### src/rtl/seq_mag_comparator_pkg.sv
// Shared definitions for the digit-serial magnitude comparator.
// Holds the FSM state encoding and the bit positions inside the result vector.
package cmp_pkg;

   typedef enum logic [1:0] {
      CMP_IDLE    = 2'd0,
      CMP_COMPARE = 2'd1,
      CMP_DONE    = 2'd2
   } cmp_state_e;

   localparam int GT = 2;
   localparam int EQ = 1;
   localparam int LT = 0;

endpackage

### src/rtl/seq_mag_comparator_if.sv
// Handshake and operand/result bundle for seq_mag_comparator.
// signed_mode exists only when SIGNED_CMP_EN is defined.
interface seq_mag_comparator_if #(
   parameter int WIDTH = 16
);
   logic             start;
   logic [WIDTH-1:0] a;
   logic [WIDTH-1:0] b;
`ifdef SIGNED_CMP_EN
   logic             signed_mode;
`endif
   logic             busy;
   logic             done;
   logic             greater;
   logic             equal;
   logic             less;

   modport master (
      output start, a, b,
`ifdef SIGNED_CMP_EN
      output signed_mode,
`endif
      input  busy, done, greater, equal, less
   );

   modport slave (
      input  start, a, b,
`ifdef SIGNED_CMP_EN
      input  signed_mode,
`endif
      output busy, done, greater, equal, less
   );
endinterface

### src/rtl/seq_mag_comparator_digit_cmp.sv
// Combinational unsigned compare of one DIGIT-wide slice.
// Less-than is implied when neither gt nor eq is set.
module digit_cmp #(
   parameter int DIGIT = 4
) (
   input  logic [DIGIT-1:0] a,
   input  logic [DIGIT-1:0] b,
   output logic             gt,
   output logic             eq
);
   assign gt = (a > b);
   assign eq = (a == b);
endmodule

### src/rtl/seq_mag_comparator.sv
// Digit-serial MSB-first magnitude comparator with start/busy/done handshake.
// Define SIGNED_CMP_EN to add the latched signed_mode input (two's complement compare).
module seq_mag_comparator
   import cmp_pkg::*;
#(
   parameter int WIDTH = 16,
   parameter int DIGIT = 4
) (
   input logic                 clk,
   input logic                 rst_n,
   seq_mag_comparator_if.slave cmp
);
   localparam int NDIG = WIDTH / DIGIT;
   localparam int IW   = (NDIG > 1) ? $clog2(NDIG) : 1;
   localparam logic [IW-1:0]    TOP_IDX  = IW'(NDIG - 1);
   localparam logic [DIGIT-1:0] MSB_MASK = DIGIT'(1) << (DIGIT - 1);

   cmp_state_e       state_r, state_s;
   logic [IW-1:0]    idx_r;
   logic [WIDTH-1:0] a_r, b_r;
   logic             busy_r, done_r;
   logic [2:0]       res_r, res_s;
   logic [DIGIT-1:0] a_sl_s, b_sl_s;
   logic             gt_s, eq_s, flip_s, accept_s, decide_s;
`ifdef SIGNED_CMP_EN
   logic             sgn_r;
`endif

   // Slice selection; signed mode biases the top digit by flipping its sign bit.
   always_comb begin
`ifdef SIGNED_CMP_EN
      flip_s = sgn_r && (idx_r == TOP_IDX);
`else
      flip_s = 1'b0;
`endif
      a_sl_s = a_r[idx_r*DIGIT +: DIGIT] ^ (flip_s ? MSB_MASK : {DIGIT{1'b0}});
      b_sl_s = b_r[idx_r*DIGIT +: DIGIT] ^ (flip_s ? MSB_MASK : {DIGIT{1'b0}});
   end

   digit_cmp #(.DIGIT(DIGIT)) u_digit_cmp (
      .a  (a_sl_s),
      .b  (b_sl_s),
      .gt (gt_s),
      .eq (eq_s)
   );

   // Next-state, start acceptance and result encoding.
   always_comb begin
      state_s  = state_r;
      accept_s = 1'b0;
      decide_s = 1'b0;
      res_s    = 3'b000;
      res_s[GT] = gt_s;
      res_s[EQ] = eq_s;
      res_s[LT] = ~gt_s & ~eq_s;
      case (state_r)
         CMP_IDLE: begin
            if (cmp.start) begin
               accept_s = 1'b1;
               state_s  = CMP_COMPARE;
            end else begin
               state_s  = CMP_IDLE;
            end
         end
         CMP_COMPARE: begin
            if (!eq_s || (idx_r == {IW{1'b0}})) begin
               decide_s = 1'b1;
               state_s  = CMP_DONE;
            end else begin
               state_s  = CMP_COMPARE;
            end
         end
         CMP_DONE: begin
            if (cmp.start) begin
               accept_s = 1'b1;
               state_s  = CMP_COMPARE;
            end else begin
               state_s  = CMP_IDLE;
            end
         end
         default: begin
            state_s = CMP_IDLE;
         end
      endcase
   end

   // State, operands, digit index and registered outputs.
   always_ff @(posedge clk or negedge rst_n) begin
      if (!rst_n) begin
         state_r <= CMP_IDLE;
         idx_r   <= {IW{1'b0}};
         a_r     <= {WIDTH{1'b0}};
         b_r     <= {WIDTH{1'b0}};
         busy_r  <= 1'b0;
         done_r  <= 1'b0;
         res_r   <= 3'b000;
`ifdef SIGNED_CMP_EN
         sgn_r   <= 1'b0;
`endif
      end else begin
         state_r <= state_s;
         busy_r  <= (state_s == CMP_COMPARE);
         done_r  <= decide_s;
         if (accept_s) begin
            a_r   <= cmp.a;
            b_r   <= cmp.b;
            idx_r <= TOP_IDX;
`ifdef SIGNED_CMP_EN
            sgn_r <= cmp.signed_mode;
`endif
         end else if ((state_r == CMP_COMPARE) && !decide_s) begin
            idx_r <= idx_r - IW'(1);
         end
         if (decide_s) begin
            res_r <= res_s;
         end
      end
   end

   assign cmp.busy    = busy_r;
   assign cmp.done    = done_r;
   assign cmp.greater = res_r[GT];
   assign cmp.equal   = res_r[EQ];
   assign cmp.less    = res_r[LT];
endmodule
### src/flat_wrapper.sv
// flat-port wrapper written by rule: the top's interface ports become plain ports
module seq_mag_comparator_flat import cmp_pkg::*;
#(
   parameter int WIDTH = 16,
   parameter int DIGIT = 4
)
  (clk, rst_n, cmp_start, cmp_a, cmp_b, cmp_busy, cmp_done, cmp_greater, cmp_equal, cmp_less);
  seq_mag_comparator_if #(.WIDTH(WIDTH)) cmp_i ();
  input logic clk;
  input logic rst_n;
  input wire logic [$bits(cmp_i.start)-1:0] cmp_start;
  input wire logic [$bits(cmp_i.a)-1:0] cmp_a;
  input wire logic [$bits(cmp_i.b)-1:0] cmp_b;
  output wire logic [$bits(cmp_i.busy)-1:0] cmp_busy;
  output wire logic [$bits(cmp_i.done)-1:0] cmp_done;
  output wire logic [$bits(cmp_i.greater)-1:0] cmp_greater;
  output wire logic [$bits(cmp_i.equal)-1:0] cmp_equal;
  output wire logic [$bits(cmp_i.less)-1:0] cmp_less;
  assign cmp_i.start = cmp_start;
  assign cmp_i.a = cmp_a;
  assign cmp_i.b = cmp_b;
  assign cmp_busy = cmp_i.busy;
  assign cmp_done = cmp_i.done;
  assign cmp_greater = cmp_i.greater;
  assign cmp_equal = cmp_i.equal;
  assign cmp_less = cmp_i.less;
  seq_mag_comparator #(.WIDTH(WIDTH), .DIGIT(DIGIT)) u_core (.clk(clk), .rst_n(rst_n), .cmp(cmp_i));
endmodule
### config.mk
export PLATFORM = ihp-sg13g2
export DESIGN_NAME = seq_mag_comparator_flat
export DESIGN_NICKNAME = d
export VERILOG_FILES = /design/src/rtl/seq_mag_comparator_pkg.sv /design/src/rtl/seq_mag_comparator_if.sv /design/src/rtl/seq_mag_comparator_digit_cmp.sv /design/src/rtl/seq_mag_comparator.sv /design/src/flat_wrapper.sv
export SDC_FILE = /design/constraint.sdc
export NUM_CORES = 1
export LEC_CHECK = 0
export ABC_AREA = 1
export ABC_CLOCK_PERIOD_IN_PS = 1700
export BUFFER_PORTS_ARGS = -buffer_cell sg13g2_buf_2
export CAP_MARGIN = 15
export CORE_MARGIN = 20
export CORE_UTILIZATION = 40
export DETAILED_ROUTE_END_ITERATION = 12
export HOLD_SLACK_MARGIN = 0.03
export PLACE_DENSITY = 0.67
export SETUP_SLACK_MARGIN = 0.5
export SYNTH_ARGS = -nofsm -noshare
export SYNTH_HDL_FRONTEND = slang
export SYNTH_SLANG_ARGS = --single-unit
### constraint.sdc
create_clock -name clk -period 1.7 [get_ports clk]
set_input_delay 0.17 -clock clk [delete_from_list [all_inputs] [get_ports clk]]
set_output_delay 0.17 -clock clk [all_outputs]
set_load 0.05 [all_outputs]
Word-level counts from Yosys, hierarchy flattened. Cells that the tools add are included.

Bits in registers: 41. Latch bits: 0. Memory bits (writable): 0. Memory bits (read-only): 0. Bits of input ports: 35. Output and inout port bits: 5. Logic and storage cells: 35. Memories kept: 0.

Add/subtract/negate cells: 1. $mul: 0. Div/mod/pow operators: 0. Magnitude comparators: 1. Equality and inequality tests: 4. Shifts and indexed selects: 2. Mux-type cells: 9. Bitwise gates (word level): 3. Reduce and logical (&&, ||, !) cells: 8.

Operators by type and width (count): indexed part select 16 x 5 -> 4 bit (2); 2-to-1 mux 2 bit (3); 2-to-1 mux 1 bit (5); equality test 2 x 1 -> 1 bit (second input constant) (2); equality test 4 bit (1); > comparator 4 bit (1); zero test 2 bit (2); one-hot mux 2 bit (2 select lines) (1); equality test 2 bit (second input constant) (1); zero test 1 bit (2); inverter 1 bit (2); nonzero test 2 bit (1); OR reduction 2 bit (1); subtractor 2 x 1 -> 2 bit (second input constant) (1); AND 1 bit (1); logical AND 1 bit (1); logical OR 1 bit (1).

Depth between registers and ports, before layout. Gate-level depths: netlist of run 1.

Depth in word-level cells: 10. Gate-level depth with buffers: 15.

Modules after synthesis. Synthesis of run 1 repeated with hierarchy kept, for this count alone.

Cells, all modules: 167. Area total of the unflattened synthesis: 3410.8 sq um.

Modules (own cells, without submodules): seq_mag_comparator (instances 1, cells an instance 134, area an instance 3100.5 sq um, sequential area each 1910.6 sq um); digit_cmp (instances 1, cells an instance 33, area an instance 310.3 sq um, sequential area each 0.0 sq um).

Least setup slack after synthesis of run 1. OpenSTA, ideal clock, no wires.

Kind: reg2reg. Start: register u_core.state_r[0]. End: register u_core.a_r[1]. Arrival time: 1.035 ns. Slack: 0.543 ns. Cell stages (with the launch flop): 6. Buffers on the path: 2. Clock period less this slack: 1.157 ns. Path through: dfrbpq_1 inv_1 nand2_1 buf_1 buf_1 mux2_1.

Longest elaborated chain between the ends: 3.

Ends and longest elaborated chain: start: declaration (line seq_mag_comparator.sv:18) `cmp_state_e state_r, state_s;`; start signal: assignment (line seq_mag_comparator.sv:101) `state_r <= state_s;`; equality test 2 bit / zero test 2 bit (equally long branches) (line seq_mag_comparator.sv:56) `case (state_r)`; OR reduction 2 bit (no line) (*); 2-to-1 mux 1 bit (*); end signal: assignment (line seq_mag_comparator.sv:92) `a_r <= {WIDTH{1'b0}};`; end signal: assignment (line seq_mag_comparator.sv:105) `a_r <= cmp.a;`; end: declaration (line seq_mag_comparator.sv:20) `logic [WIDTH-1:0] a_r, b_r;`.

Every way passes the cells marked *; elsewhere a longest branch is shown, timed or not. A chain may end at the register's enable or synchronous reset.

Final worst setup path of run 1.
Start: register u_core.idx_r[0]. End: register u_core.idx_r[1].

Longest elaborated chain between the ends: 9.

Ends and longest elaborated chain: start: declaration (line seq_mag_comparator.sv:19) `logic [IW-1:0] idx_r;`; start signal: assignment (line seq_mag_comparator.sv:91) `idx_r <= {IW{1'b0}};`; start signal: assignment (line seq_mag_comparator.sv:112) `idx_r <= idx_r - IW'(1);`; indexed part select 16 x 5 -> 4 bit, on equally long branches (line seq_mag_comparator.sv:36, seq_mag_comparator.sv:37); equality test 4 bit (line seq_mag_comparator_digit_cmp.sv:12) `assign eq = (a == b);`; zero test 1 bit (line seq_mag_comparator.sv:66) `if (!eq_s || (idx_r == {IW{1'b0}})) begin`; logical OR 1 bit (line seq_mag_comparator.sv:66); 2-to-1 mux 1 bit (line seq_mag_comparator.sv:66); 2-to-1 mux 1 bit (line seq_mag_comparator.sv:56); zero test 1 bit (line seq_mag_comparator.sv:111) `end else if ((state_r == CMP_COMPARE) && !decide_s) begin`; logical AND 1 bit (line seq_mag_comparator.sv:111); nonzero test 2 bit (no line).

Parallel ways exist; a longest one is shown, timed or not. The select of a mux whose other input is x is not followed.

==> impl.org, run 1 <==
** Clocking
- Clock Latency Late Sink :: 0.23 ns
- Clock sinks :: 39
- Total clock buffers created by CTS :: 9
- The H-tree was split into 3 levels.
- TritonCTS built the clock tree.
- Clock-pin slew was measured on the worst setup and hold paths at 0.04 ns.
- CTS max path bufs :: 2
- Cell chosen for the clock root :: sg13g2_buf_4

** Logic synthesis
- For this run, the number of Yosys warnings is 1.
- Each instance of the synthesized netlist takes up on average 17.8 sq um.
- Syn Nets :: 243
- Biggest area consumer among synthesized cells :: sg13g2_dfrbpq_1
- The netlist uses 21 different library cells.
- Cell types occupying the most area after synthesis :: sg13g2_dfrbpq_1 52%, sg13g2_mux2_1 15%, sg13g2_nand2_1 10%
- Share of the yosys chip area belonging to registers :: between 50% and 60%
- After technology mapping, the gate count stands at between 200 and 250.
- Of the post-synthesis cell area, the dominant cell type holds just over 50%.
- Cell area after synthesis :: 3700 sq um
- The synthesized design contains 39 register bits.

** Setup path
- STA classifies the critical path endpoint as a flip-flop.
- Worst EP required :: approximately 1.8 ns
- The worst register-to-register path begins at u_core.idx_r[0].
- The largest individual stage delay along the critical path comes from the cell sg13g2_dfrbpq_2.
- The critical path contains buffers and inverters numbering 2 combined.
- Worst setup path category :: reg2reg
- Worst Setup SP :: u_core.idx_r[0]
- For the worst setup path, the data arrival time is around 1.4 ns.
- CP most frequent cell :: sg13g2_nand2_1
- Worst path cell trace :: buf_8, buf_8, nand2_1, nand3_1, nand2_2, nor2_1, nor2_1, nand2_2, nor3_2, nand3_1, nand2_1, nand2_1
- Kind of start point of the critical path :: flip-flop
- Highest cell delay on the worst timing path :: roughly 0.26 ns
- In this run the worst path has a maximum fanout of 7.
- Among cell families on the critical path, the largest total delay comes from simple AND/OR/NAND/NOR gates.

** Cells and area
- Leaving out fill and tap cells, the most frequent cell in the layout is sg13g2_nand2_1.
- Commonest cells after routing, fill and taps aside :: 45 x sg13g2_nand2_1, 42 x sg13g2_buf_2, 37 x sg13g2_dfrbpq_1
- Final #Nets :: roughly 310
- Of the cells placed in the final design, the portion with a size suffix greater than 1 is 33.6%.
- The number of antenna diodes in the final layout is 0.
- For this run, the number of standard cells in the final layout without fillers is 277.
- The multi-input combinational cells in the finished layout cover a total of ~1600 sq um.
- The filler cells instantiated in the layout total 521.
- Once layout is done, the placed cells without fillers occupy 4400 sq um.
- At the end of the flow the core is filled with cells to between 50% and 60%.
- Total area of sequential cells :: 1910 sq um
- The area growth from synthesis to layout is 18.9%.

** Timing
- The smallest clock period supported by the final layout is computed as ~1.3 ns.
- Measured against its own limit, the worst slew margin works out to between 90% and 100%.
- Maximum frequency from static timing analysis :: 753 MHz
- Setup violations remaining at the end of the flow were counted as 0.
- Unrepaired setup endpoints after global routing :: yes
- Final clock skew :: 0.00653 ns
- Hold is met by ~0.12 ns.
- The final hold violation count is 0.
- Smallest setup slack after layout :: 0.371 ns
- Max Transition Viols Final :: 0
- The number of max-fanout violations in the final report is 0.
- At the pin with the least slew margin, the transition time is approximately 0.24 ns.
- Final sum of negative setup slack :: 0 ns
- Period Utilization, post-route :: between 70% and 80%

** Drt
- Number of remaining DRC errors :: 0
- After detailed routing, the average wire length per cell comes to approximately 22 um.
- The final route contains 1509 vias.
- The first detailed-routing pass took 4 iterations.
- After detailed routing, the total wire length is just over 6 mm.
- Drt via density :: 5.45
- Number of violations reported at the end of detailed-routing iteration 0 :: 46
- Once detail routing completed, the nets flagged for antenna violations numbered 0.

** Outcome
- Status :: complete, no violations

** Global routing
- Global-route wire length before repair :: around 10 mm
- Antenna violations before repair :: 0
- Summed over all layers, the global routing overflow is 0.
- Via count of the first global-routing pass :: 1597
- For this run, the total global-route usage over all layers was measured as 4.94%.
- Entering global routing, the biggest net connects 9 pins.

** Floorplan
- The design received a total of 0 well taps at floorplan.
- The die is between 100 and 150 um wide.
- Die height :: 136 um
- Die area :: around 19000 sq um
- Floorplan row count :: 24
- Core Box Area :: ~8700 sq um
- Once the floorplan was initialized, standard cells occupied 42.5% of the core.
- IO Pins :: 40

** Placed design
- Post-placement cell area :: slightly above 4000 sq um
- Buffers placed on the I/O ports in this run total 39.
- The congestion estimate from routability-driven global placement came to ~0.50.
- Timing analysis after detailed placement gives a worst setup slack of between 0.2 and 0.25 ns.
- Detailed Place HPWL :: ~4.8 mm
- Dpl cells :: 260

** Job
- Max Cap Violations :: 0

** Pwr
- Largest voltage drop on the vdd net :: between 4000 and 5000 uV
- After layout, the design draws a total of approximately 3.0 mW.
- For this design the static power due to leakage is approximately 290 nW.
- In this run the power density over the cells is 671 nW/um^2.

** Worst hold path
- Hold_sp :: cmp_b[12]
- In this run the worst hold path is classified as in2reg.
[cell families after synthesis]
| kind of cell | share of synthesized area (%) |
|---|---|
| AND/OR/NAND/NOR | 24.0 |
| multiplexers | 14.7 |
| flip-flops | 51.6 |
| buffers and inverters | 7.45 |
| AO/OA/AOI/OAI | 2.21 |
[where the power goes]
group | switching, mW | internal, mW
Clock | 0.200 | 0.195
Sequential | 0.106 | 1.56
Combinational | 0.458 | 0.435
Total | 0.764 | 2.19
[area by class of cell]
type,instances,area share (%)
clock buffers,9,2.97
repair buffers,67,15.2
multi-input cells,145,35.5
flip-flops and latches,39,43.5
inverters,16,2.72
clock inverters,1,0.124
[routing by layer]
layer | routed length (um) | vias to the layer above | share of wire, % | track usage, %
Metal4 | 33 | 0 | 0.53 | 0
Metal3 | 2800 | 8 | 45 | 8.04
Metal1 | - | 841 | - | -
Metal2 | 3350 | 660 | 54 | 12.2
Metal5 | 0 | - | 0 | 0
[timing repair]
item / in CTS / in global routing
endpoints found under the setup margin: 7 / 7
setup buffers: 3 / 4
gates cloned: 0 / 0
pin swaps: 5 / 12
hold buffers: 0 / 0
resized for setup: 17 / 15
[synth_stat cells]
library cell and count:
sg13g2_nand2b_2 1, sg13g2_nor2b_1 9, sg13g2_or2_1 1, sg13g2_nand2b_1 3, sg13g2_nand3_1 12, sg13g2_nand2_1 51
sg13g2_buf_1 4, sg13g2_inv_16 1, sg13g2_buf_8 1, sg13g2_buf_4 1, sg13g2_nor3_2 1, sg13g2_o21ai_1 2
sg13g2_inv_1 14, sg13g2_nor2_2 4, sg13g2_dfrbpq_1 39, sg13g2_mux2_1 30, sg13g2_buf_16 2, sg13g2_nand2_2 12
sg13g2_a21oi_1 7, sg13g2_nor2_1 12, sg13g2_inv_2 1
[final timing paths]
kind | to | slack, ns | depth (start not counted)
setup / recovery | u_core.idx_r[1] | 0.37 | 12
hold / removal | u_core.b_r[12] | 0.12 | 3
setup reg to reg | u_core.idx_r[1] | 0.37 | 12
hold reg to reg | u_core.res_r[0] | 0.29 | 2
max in group asynchronous | u_core.b_r[15] | 1.03 | 3
min in group asynchronous | u_core.idx_r[1] | 0.16 | 1
[state kept, by name, indices dropped and copies added (netlist names)]
signal / count
u_core.a_r: 16
u_core.cmp.done: 1
u_core.state_r: 1
u_core.res_r: 3
u_core.idx_r: 2
u_core.b_r: 16
[worst min-delay path: cells and delay by family]
family	cells	cell delay, ns
buf+inv	1	0.05
simple gates	1	0.03
compound gates	1	0.03
Power figures use the tool's default switching activity.
==> inputs of run 2 (changes only) <==
ABC_CLOCK_PERIOD_IN_PS = 1100   (was 1700)
PLACE_DENSITY = 0.7   (was 0.67)
clock period = 1.1 ns   (was 1.7 ns; I/O delays follow)
==> run 2 against run 1 <==
Effect of this change:
- the flow now finishes with violations (setup timing)
- largest power group unchanged
- design area is 9.6% higher
- worst hold slack worse by 0.067 ns
- highest routed layer unchanged
- global-route usage is 0.084 points higher
- clock skew is 0.00058 ns higher
- wire length is 0.40% higher
- total power is 66% higher
- clock power is 73% higher
- clock-buffer cell count is 6 higher
- critical path depth is 2 higher
==> impl.org, run 2 (same netlist as run 1, synthesis figures left out) <==
** Outcome
- Violated checks :: setup timing
- Status :: finished with violations

** Timing
- Relative slew slack :: 91.9% (+1.3 points)
- The minimum period implied by the final worst setup slack was 1.25 ns (-0.0831 ns).
- The final hold violation count came to 0 (unchanged).
- Period Utilization, post-route :: 113% (+35 points)
- The number of max-fanout violations in the final report was 0 (unchanged).
- Smallest setup slack after layout :: -0.145 ns (-0.517 ns)
- Maximum frequency from static timing analysis :: 803 MHz (+6.7%)
- Number of endpoints failing setup at the final stage :: 7 (+7)
- The worst-case hold slack was 0.0545 ns (-0.0670 ns).
- Max Transition Viols Final :: 0 (unchanged)
- Final clock skew :: 0.00711 ns (+0.000577 ns)
- The actual transition at the worst max-transition pin is 0.204 ns (-0.0333 ns).
- Setup repair after global routing could not meet its margin everywhere.

** Global routing
- The aggregate global routing overflow is 0 (unchanged).
- The number of antenna violations at the first check in global routing came to 0 (unchanged).
- The wire length of the first global-routing pass is 9.94 mm (+2.1%).
- All-Layer GR Usage :: 5.02% (+0.084 points)
- Largest net degree at the start of global routing :: 9 (unchanged)
- The via count of the first global-routing pass was 1611 (+0.88%).

** Floorplan
- Tap cell instance count :: 0 (unchanged)
- The area of the core region came to 8710 sq um (unchanged).
- Die height :: 136 um (unchanged)
- The x dimension of the die was 136 um (unchanged).
- The initial core utilization was 42.5% (unchanged).
- Die area :: 18500 sq um (unchanged)
- The number of standard-cell rows in the floorplan was 24 (unchanged).
- The I/O pin count came to 40 (unchanged).

** Drt
- The wire length on Metal4 was 31 um (-6.1%).
- Final wirelength :: 6.20 mm (+0.40%)
- The number of remaining DRC errors was 0 (unchanged).
- The mean number of vias per cell came to 4.97 (-8.8%).
- First-pass DRT Iterations :: 4 (unchanged)
- Routed wire length on Metal3 :: 2.63 mm (-6.1%)
- The starting DRC count in detailed routing came to 36 (-22%).
- The detail-routed net length per standard cell was 21.0 um (-6.0%).
- Length of routed wiring on Metal2 :: 3.54 mm (+5.9%)
- The total vias in the final route is 1471 (-2.5%).
- The number of routed nets with antenna violations came to 0 (unchanged).

** Placed design
- Global placer's final weighted congestion :: 0.495 (-1.7%)
- The number of port buffers is 39 (unchanged).
- The placed wire-length estimate was 4.80 mm (+0.17%).

** Setup path
- The critical path in this run is classified as reg2reg.
- Kind of start point of the critical path :: flip-flop
- Endpoint class of the critical path :: flip-flop
- Critical-path maximum fanout :: 8 (+1)
- The data arrival at the endpoint of the critical path is 1.35 ns (-0.09 ns).
- Worst EP required :: 1.21 ns (-0.60 ns)

** Cells and area
- In the layout the commonest cells are 46 x sg13g2_nand2_1, 40 x sg13g2_buf_2, 33 x sg13g2_dfrbpq_1.
- Leaving out fill and tap cells, the most frequent cell in the layout is sg13g2_nand2_1.
- The end-of-flow core utilization is 55.4% (+4.9 points).
- Multi-input gate area in the final layout :: 1560 sq um (unchanged)
- Fraction of layout instances using a drive strength above 1 :: 35.5% (+1.9 points)
- The layout net count is 326 (+4.2%).
- FILL cells :: 491 (-5.8%)
- P&R area growth vs syn :: 30.3%
- Inserted Diodes :: 0 (unchanged)
- Largest registers :: u_core.a_r (16), u_core.b_r (16), u_core.res_r (3)
- Total area of sequential cells :: 1920 sq um (+0.38%)

** Clocking
- CTS max path bufs :: 2 (unchanged)
- The number of H-tree branching levels is 3 (unchanged).
- The count of hold buffers inserted by post-cts repair came to 0 (unchanged).
- Clock Latency Late Sink :: 0.23 ns (about the same)
- Clock tree synthesis selected as its root buffer the cell sg13g2_buf_4.
- Clock sinks :: 39 (unchanged)
- TritonCTS built the clock tree.
- Total clock buffers created by CTS :: 9 (unchanged)
- CTS clock-pin slew for the worst setup and hold paths :: 0.04 ns (about the same)

** Worst hold path
- In this run the worst hold path is classified as in2reg.

** Job
- The number of maximum-capacitance constraint violations came to 0 (unchanged).

** Pwr
- The standby leakage power is 280 nW (-4.6%).
- Largest voltage drop on the vdd net :: 17000 uV (+280%)
- Total power draw :: 4.91 mW (+66%)
- The power density over the cells came to 1020 nW/um^2 (+52%).
==> run 2: where the power goes <==
group | internal [mW] | switching [mW] | total (mW)
Clock | 0.363 | 0.321 | 0.685
Combinational | 0.905 | 0.750 | 1.66
Sequential | 2.42 | 0.147 | 2.57
Total | 3.69 | 1.22 | 4.91
==> run 2: path summary, 6_finish.rpt <==
check | startpoint | endpoint | slack, ns | depth (start not counted)
setup / recovery | u_core.idx_r[0] | u_core.res_r[1] | -0.15 | 14
hold / removal | cmp_b[4] | u_core.b_r[4] | 0.05 | 3
setup reg to reg | u_core.idx_r[0] | u_core.res_r[1] | -0.15 | 14
hold reg to reg | u_core.b_r[4] | u_core.b_r[4] | 0.30 | 2
max in group asynchronous | rst_n | u_core.a_r[2] | 0.67 | 2
min in group asynchronous | rst_n | u_core.res_r[0] | 0.15 | 1
==> run 2: critical path, stage by stage (launching register included) <==
cell and delay, ns:
sg13g2_dfrbpq_2 0.20, sg13g2_buf_8 0.09, sg13g2_inv_16 0.03, sg13g2_buf_16 0.07, sg13g2_nand2_2 0.04, sg13g2_nor2b_1 0.08
sg13g2_nor2_2 0.07, sg13g2_nand2_2 0.06, sg13g2_nand2_2 0.04, sg13g2_nand3_1 0.13, sg13g2_nor2_2 0.10, sg13g2_nand2b_2 0.05
sg13g2_nand2_2 0.05, sg13g2_buf_1 0.08, sg13g2_a21oi_2 0.04
==> run 2: final cells by class <==
type                    count  area share [%]
inverters                  16            2.48
flip-flops and latches     39            39.8
clock inverters             1           0.113
repair buffers             80            21.6
clock buffers              15            3.61
multi-input cells         145            32.4
==> run 2: repair_timing <==
item | 4_1_cts | 5_1_grt
setup buffers | 9 | 6
pin swaps | 1 | 6
endpoints found under the setup margin | 44 | 44
gates resized for setup | 32 | 11
==> run 2: metal layers <==
metal / up-vias / GRT usage [%] / part of all wire, %
Metal3: 8 / 8.18 / 42
Metal5: - / 0 / 0
Metal4: 0 / 0 / 0.50
Metal1: 868 / - / -
Metal2: 595 / 12.4 / 57
==> run 2: metrics by stage <==
step	TNS (ns)	cell area, sq um	std cells	setup slack [ns]
floorplan	-0.102	3850	208	-0.0381
finish	-0.902	4820	296	-0.145
global placement	-0.587	4210	265	-0.120
detailed placement	-0.703	4210	265	-0.133
CTS	-0.775	4710	290	-0.141
global route	-1.74	4820	296	-0.270
==> inputs of run 3 (changes only) <==
CORE_UTILIZATION = 50   (was 40)
PLACE_DENSITY = 0.83   (was 0.7)
==> run 3 against run 2 <==
Effect of this change:
- non-clock buffer count grew 10
- first-iteration DRC count grew 140%
- the run still ends with setup timing unresolved
- flip-flop and latch count is the same
- global-route usage grew 0.55 points
- design area grew 2.4%
- combinational power grew 4%
- clock power shrank 0.6%
- wire length shrank 0.60%
- die area shrank 14%
- clock skew shrank 0.0012 ns
- core utilization grew 14 points
- sequential power is essentially flat
==> impl.org, run 3 (same netlist as run 1, synthesis figures left out) <==
** Floorplan
- Tap cell instance count :: 0 (unchanged)
- Die Span X :: 126 um (-7.5%)
- Die height :: 126 um (-7.5%)
- IO Pins :: 40 (unchanged)
- Core Box Area :: 7110 sq um (-18%)
- Die area :: 15900 sq um (-14%)
- The number of standard-cell rows in the floorplan came to 22 (-8.3%).
- Initial core utilization :: 52.1% (+9.6 points)

** Cells and area
- In the layout the commonest cells are 44 x sg13g2_nand2_1, 43 x sg13g2_buf_2, 33 x sg13g2_dfrbpq_1.
- The end-of-flow core utilization was 69.5% (+14 points).
- The largest registers in the layout are u_core.a_r (16), u_core.b_r (16), u_core.res_r (3).
- P&R area growth vs syn :: 33.4%
- The layout net count came to 336 (+3.1%).
- The post-route non-filler standard cell count came to 306 (+3.4%).
- The diode insertion count for antenna repair was 0 (unchanged).
- The fraction of layout instances using a drive strength above 1 is 37.9% (+2.4 points).
- Most common library cell in the layout ignoring fill and taps :: sg13g2_nand2_1
- The final instance area was 4940 sq um (+2.4%).
- The filler cell count in the final layout came to 335 (-32%).

** Timing
- Pins over their fanout limit :: 0 (unchanged)
- The final critical-path share of the clock period is 119% (+5.4 points).
- The worst-case hold slack was 0.0641 ns (+0.00964 ns).
- Min cycle time layout :: 1.30 ns (+0.0593 ns)
- Setup repair after global routing could not meet its margin everywhere.
- Final sum of negative setup slack :: -1.29 ns (-0.386 ns)
- Smallest setup slack after layout :: -0.205 ns (-0.0593 ns)
- The worst slew margin relative to its limit came to 91.0% (-0.85 points).
- The setup clock skew after layout came to 0.00596 ns (-0.00115 ns).
- Max Transition Viols Final :: 0 (unchanged)
- Maximum frequency from static timing analysis :: 766 MHz (-4.5%)
- The actual transition at the worst max-transition pin was 0.225 ns (+0.0212 ns).
- The total setup violations reported at the end of the flow was 7 (unchanged).
- Final hold violation count :: 0 (unchanged)

** Global routing
- The overall global routing resource usage was 5.58% (+0.55 points).
- Via count of the first global-routing pass :: 1622 (+0.68%)
- The number of antenna violations at the first check in global routing came to 0 (unchanged).
- The wire length of the first global-routing pass is 9.74 mm (-2.0%).
- Total grt overflow :: 0 (unchanged)
- The largest net degree at the start of global routing is 9 (unchanged).

** Placed design
- The placed wire-length estimate is 4.79 mm (-0.15%).
- Post-placement cell area :: 4220 sq um (+0.22%)
- Dpl cells :: 271 (+2.3%)
- The number of port buffers is 39 (unchanged).
- Global placer's final weighted congestion :: 0.495 (unchanged)
- The worst setup slack after placement was -0.229 ns (-0.0968 ns).

** Setup path
- The required time reported for the critical path endpoint is 1.19 ns (-0.02 ns).
- Number of logic stages on the critical path including buffering :: 15 (+1)
- The number of cells on the worst reg-to-reg path was 15 (+1).
- Worst setup path category :: reg2reg
- Critical-path maximum fanout :: 5 (-3)
- On the critical path the largest part of the delay comes from simple AND/OR/NAND/NOR gates.
- Worst path buffer plus inverter count :: 3 (-1)
- The critical path's largest stage delay is 0.21 ns (about the same).
- The signal on the critical path passes through buf_2, buf_1, nand2_1, nand2_1, nor2b_2, inv_1, nand2_1, nor2_1, nor2_1, nand2_2, nor2_2, nand2b_2, nand2_2, nand2_2, o21ai_1.
- The slowest stage of the critical path belongs to the cell sg13g2_dfrbpq_2.
- The data arrival at the endpoint of the critical path came to 1.39 ns (+0.04 ns).
- STA classifies the critical path endpoint as a flip-flop.
- The worst setup path is launched from a flip-flop.

** Worst hold path
- The number of stages on the worst hold path came to 3 (unchanged).
- The worst hold path belongs to the class in2reg.

** Drt
- Number of remaining DRC errors :: 0 (unchanged)
- The starting DRC count in detailed routing is 87 (+140%).
- The mean number of vias per cell came to 5.11 (+2.8%).
- The routed wire length was 6.17 mm (-0.60%).
- Wirelength per Cell :: 20.2 um (-3.8%)
- First-pass DRT Iterations :: 4 (unchanged)
- The number of routed nets with antenna violations is 0 (unchanged).
- Via count :: 1564 (+6.3%)

** Outcome
- The final reports fail on setup timing.
- The run finished, with violations left.

** Pwr
- Share of total power consumed by net switching :: 25.3% (+0.45 points)
- The power density over the cells is 1010 nW/um^2 (-0.92%).
- Static leakage :: 179 nW (-36%)
- Total power draw :: 4.98 mW (+1.5%)
- The largest vdd supply drop came to 6450 uV (-62%).
- Fraction of power consumed by sequential logic :: 51.7% (-0.6 points)
- The clock group share of total power came to 13.7% (-0.3 points).
- The power spent charging and discharging nets came to 1.26 mW (+3.3%).
- Power Internal :: 3.72 mW (+0.86%)
- The fraction of power consumed by combinational cells was 34.6% (+0.9 points).

** Clocking
- Cell chosen for the clock root :: sg13g2_buf_4
- The count of hold buffers inserted by post-cts repair was 0 (unchanged).
- Number of H-tree levels :: 3 (unchanged)
- Clock sinks :: 39 (unchanged)
- CTS tree :: built
- Total clock buffers created by CTS :: 9 (unchanged)
- CTS clock-pin slew for the worst setup and hold paths :: 0.04 ns (about the same)
- CTS max path bufs :: 2 (unchanged)
- Clock Latency Late Sink :: 0.22 ns (about the same)

** Job
- Max Cap Violations :: 0 (unchanged)
[run 3: cell count changes in the layout (fill, tap and decap cells not counted)]
cell	delta
sg13g2_buf_2	+3
sg13g2_inv_2	+1
sg13g2_buf_16	-1
sg13g2_nor2_2	-1
sg13g2_nand2_2	+2
sg13g2_buf_8	+3
sg13g2_inv_1	-1
sg13g2_nor2_1	+1
sg13g2_nor2b_2	+2
sg13g2_nand2_1	-2
sg13g2_buf_1	+3
sg13g2_buf_4	+2
sg13g2_nor2b_1	-2
[run 3: layout make-up]
| class | count | area (sq um) | share of cell area, % |
|---|---|---|---|
| sequential | 39 | 1920 | 38.9 |
| clock inverter | 1 | 5.44 | 0.110 |
| timing repair buffer | 90 | 1140 | 23.1 |
| multi-input combinational | 145 | 1570 | 31.9 |
| inverter | 16 | 122 | 2.46 |
| clock buffer | 15 | 174 | 3.53 |
[run 3: final timing paths]
kind | startpoint | end | slack (ns)
max in group asynchronous | rst_n | u_core.b_r[10] | 0.66
worst max register to register | u_core.idx_r[0] | u_core.res_r[0] | -0.20
worst max-delay path | u_core.idx_r[0] | u_core.res_r[0] | -0.20
worst min register to register | u_core.b_r[4] | u_core.b_r[4] | 0.31
worst min-delay path | cmp_b[4] | u_core.b_r[4] | 0.06
min in group asynchronous | rst_n | u_core.cmp.done | 0.12
[run 3: routing by layer]
metal   up-vias  wire length [um]  global-route usage [%]
Metal5        -                 0                       0
Metal4        0                48                  0.0599
Metal3       14              2610                    8.90
Metal2      666              3510                    14.0
Metal1      884                 -                       -
[run 3: what timing repair did]
action	in CTS	in global routing
setup buffers	13	6
setup endpoints to repair	44	44
gates cloned	0	0
gates resized for setup	39	14
pin swaps	4	5
[run 3: power by group through the flow]
stage,registers (mW),clock network (mW),logic [mW]
floorplan,2.65,0,0.986
detailed placement,2.60,0,1.27
finish,2.58,0.681,1.72
global route,2.61,0.750,1.86
CTS,2.60,0.699,1.55
global placement,2.59,0,1.23
[run 3: worst reg2reg max path: stages (launching register included)]
cell and delay (ns):
sg13g2_dfrbpq_2 0.21, sg13g2_buf_2 0.09, sg13g2_buf_1 0.07, sg13g2_nand2_1 0.03, sg13g2_nand2_1 0.07, sg13g2_nor2b_2 0.08, sg13g2_inv_1 0.05, sg13g2_nand2_1 0.04
sg13g2_nor2_1 0.04, sg13g2_nor2_1 0.08, sg13g2_nand2_2 0.10, sg13g2_nor2_2 0.09, sg13g2_nand2b_2 0.06, sg13g2_nand2_2 0.06, sg13g2_nand2_2 0.06, sg13g2_o21ai_1 0.04
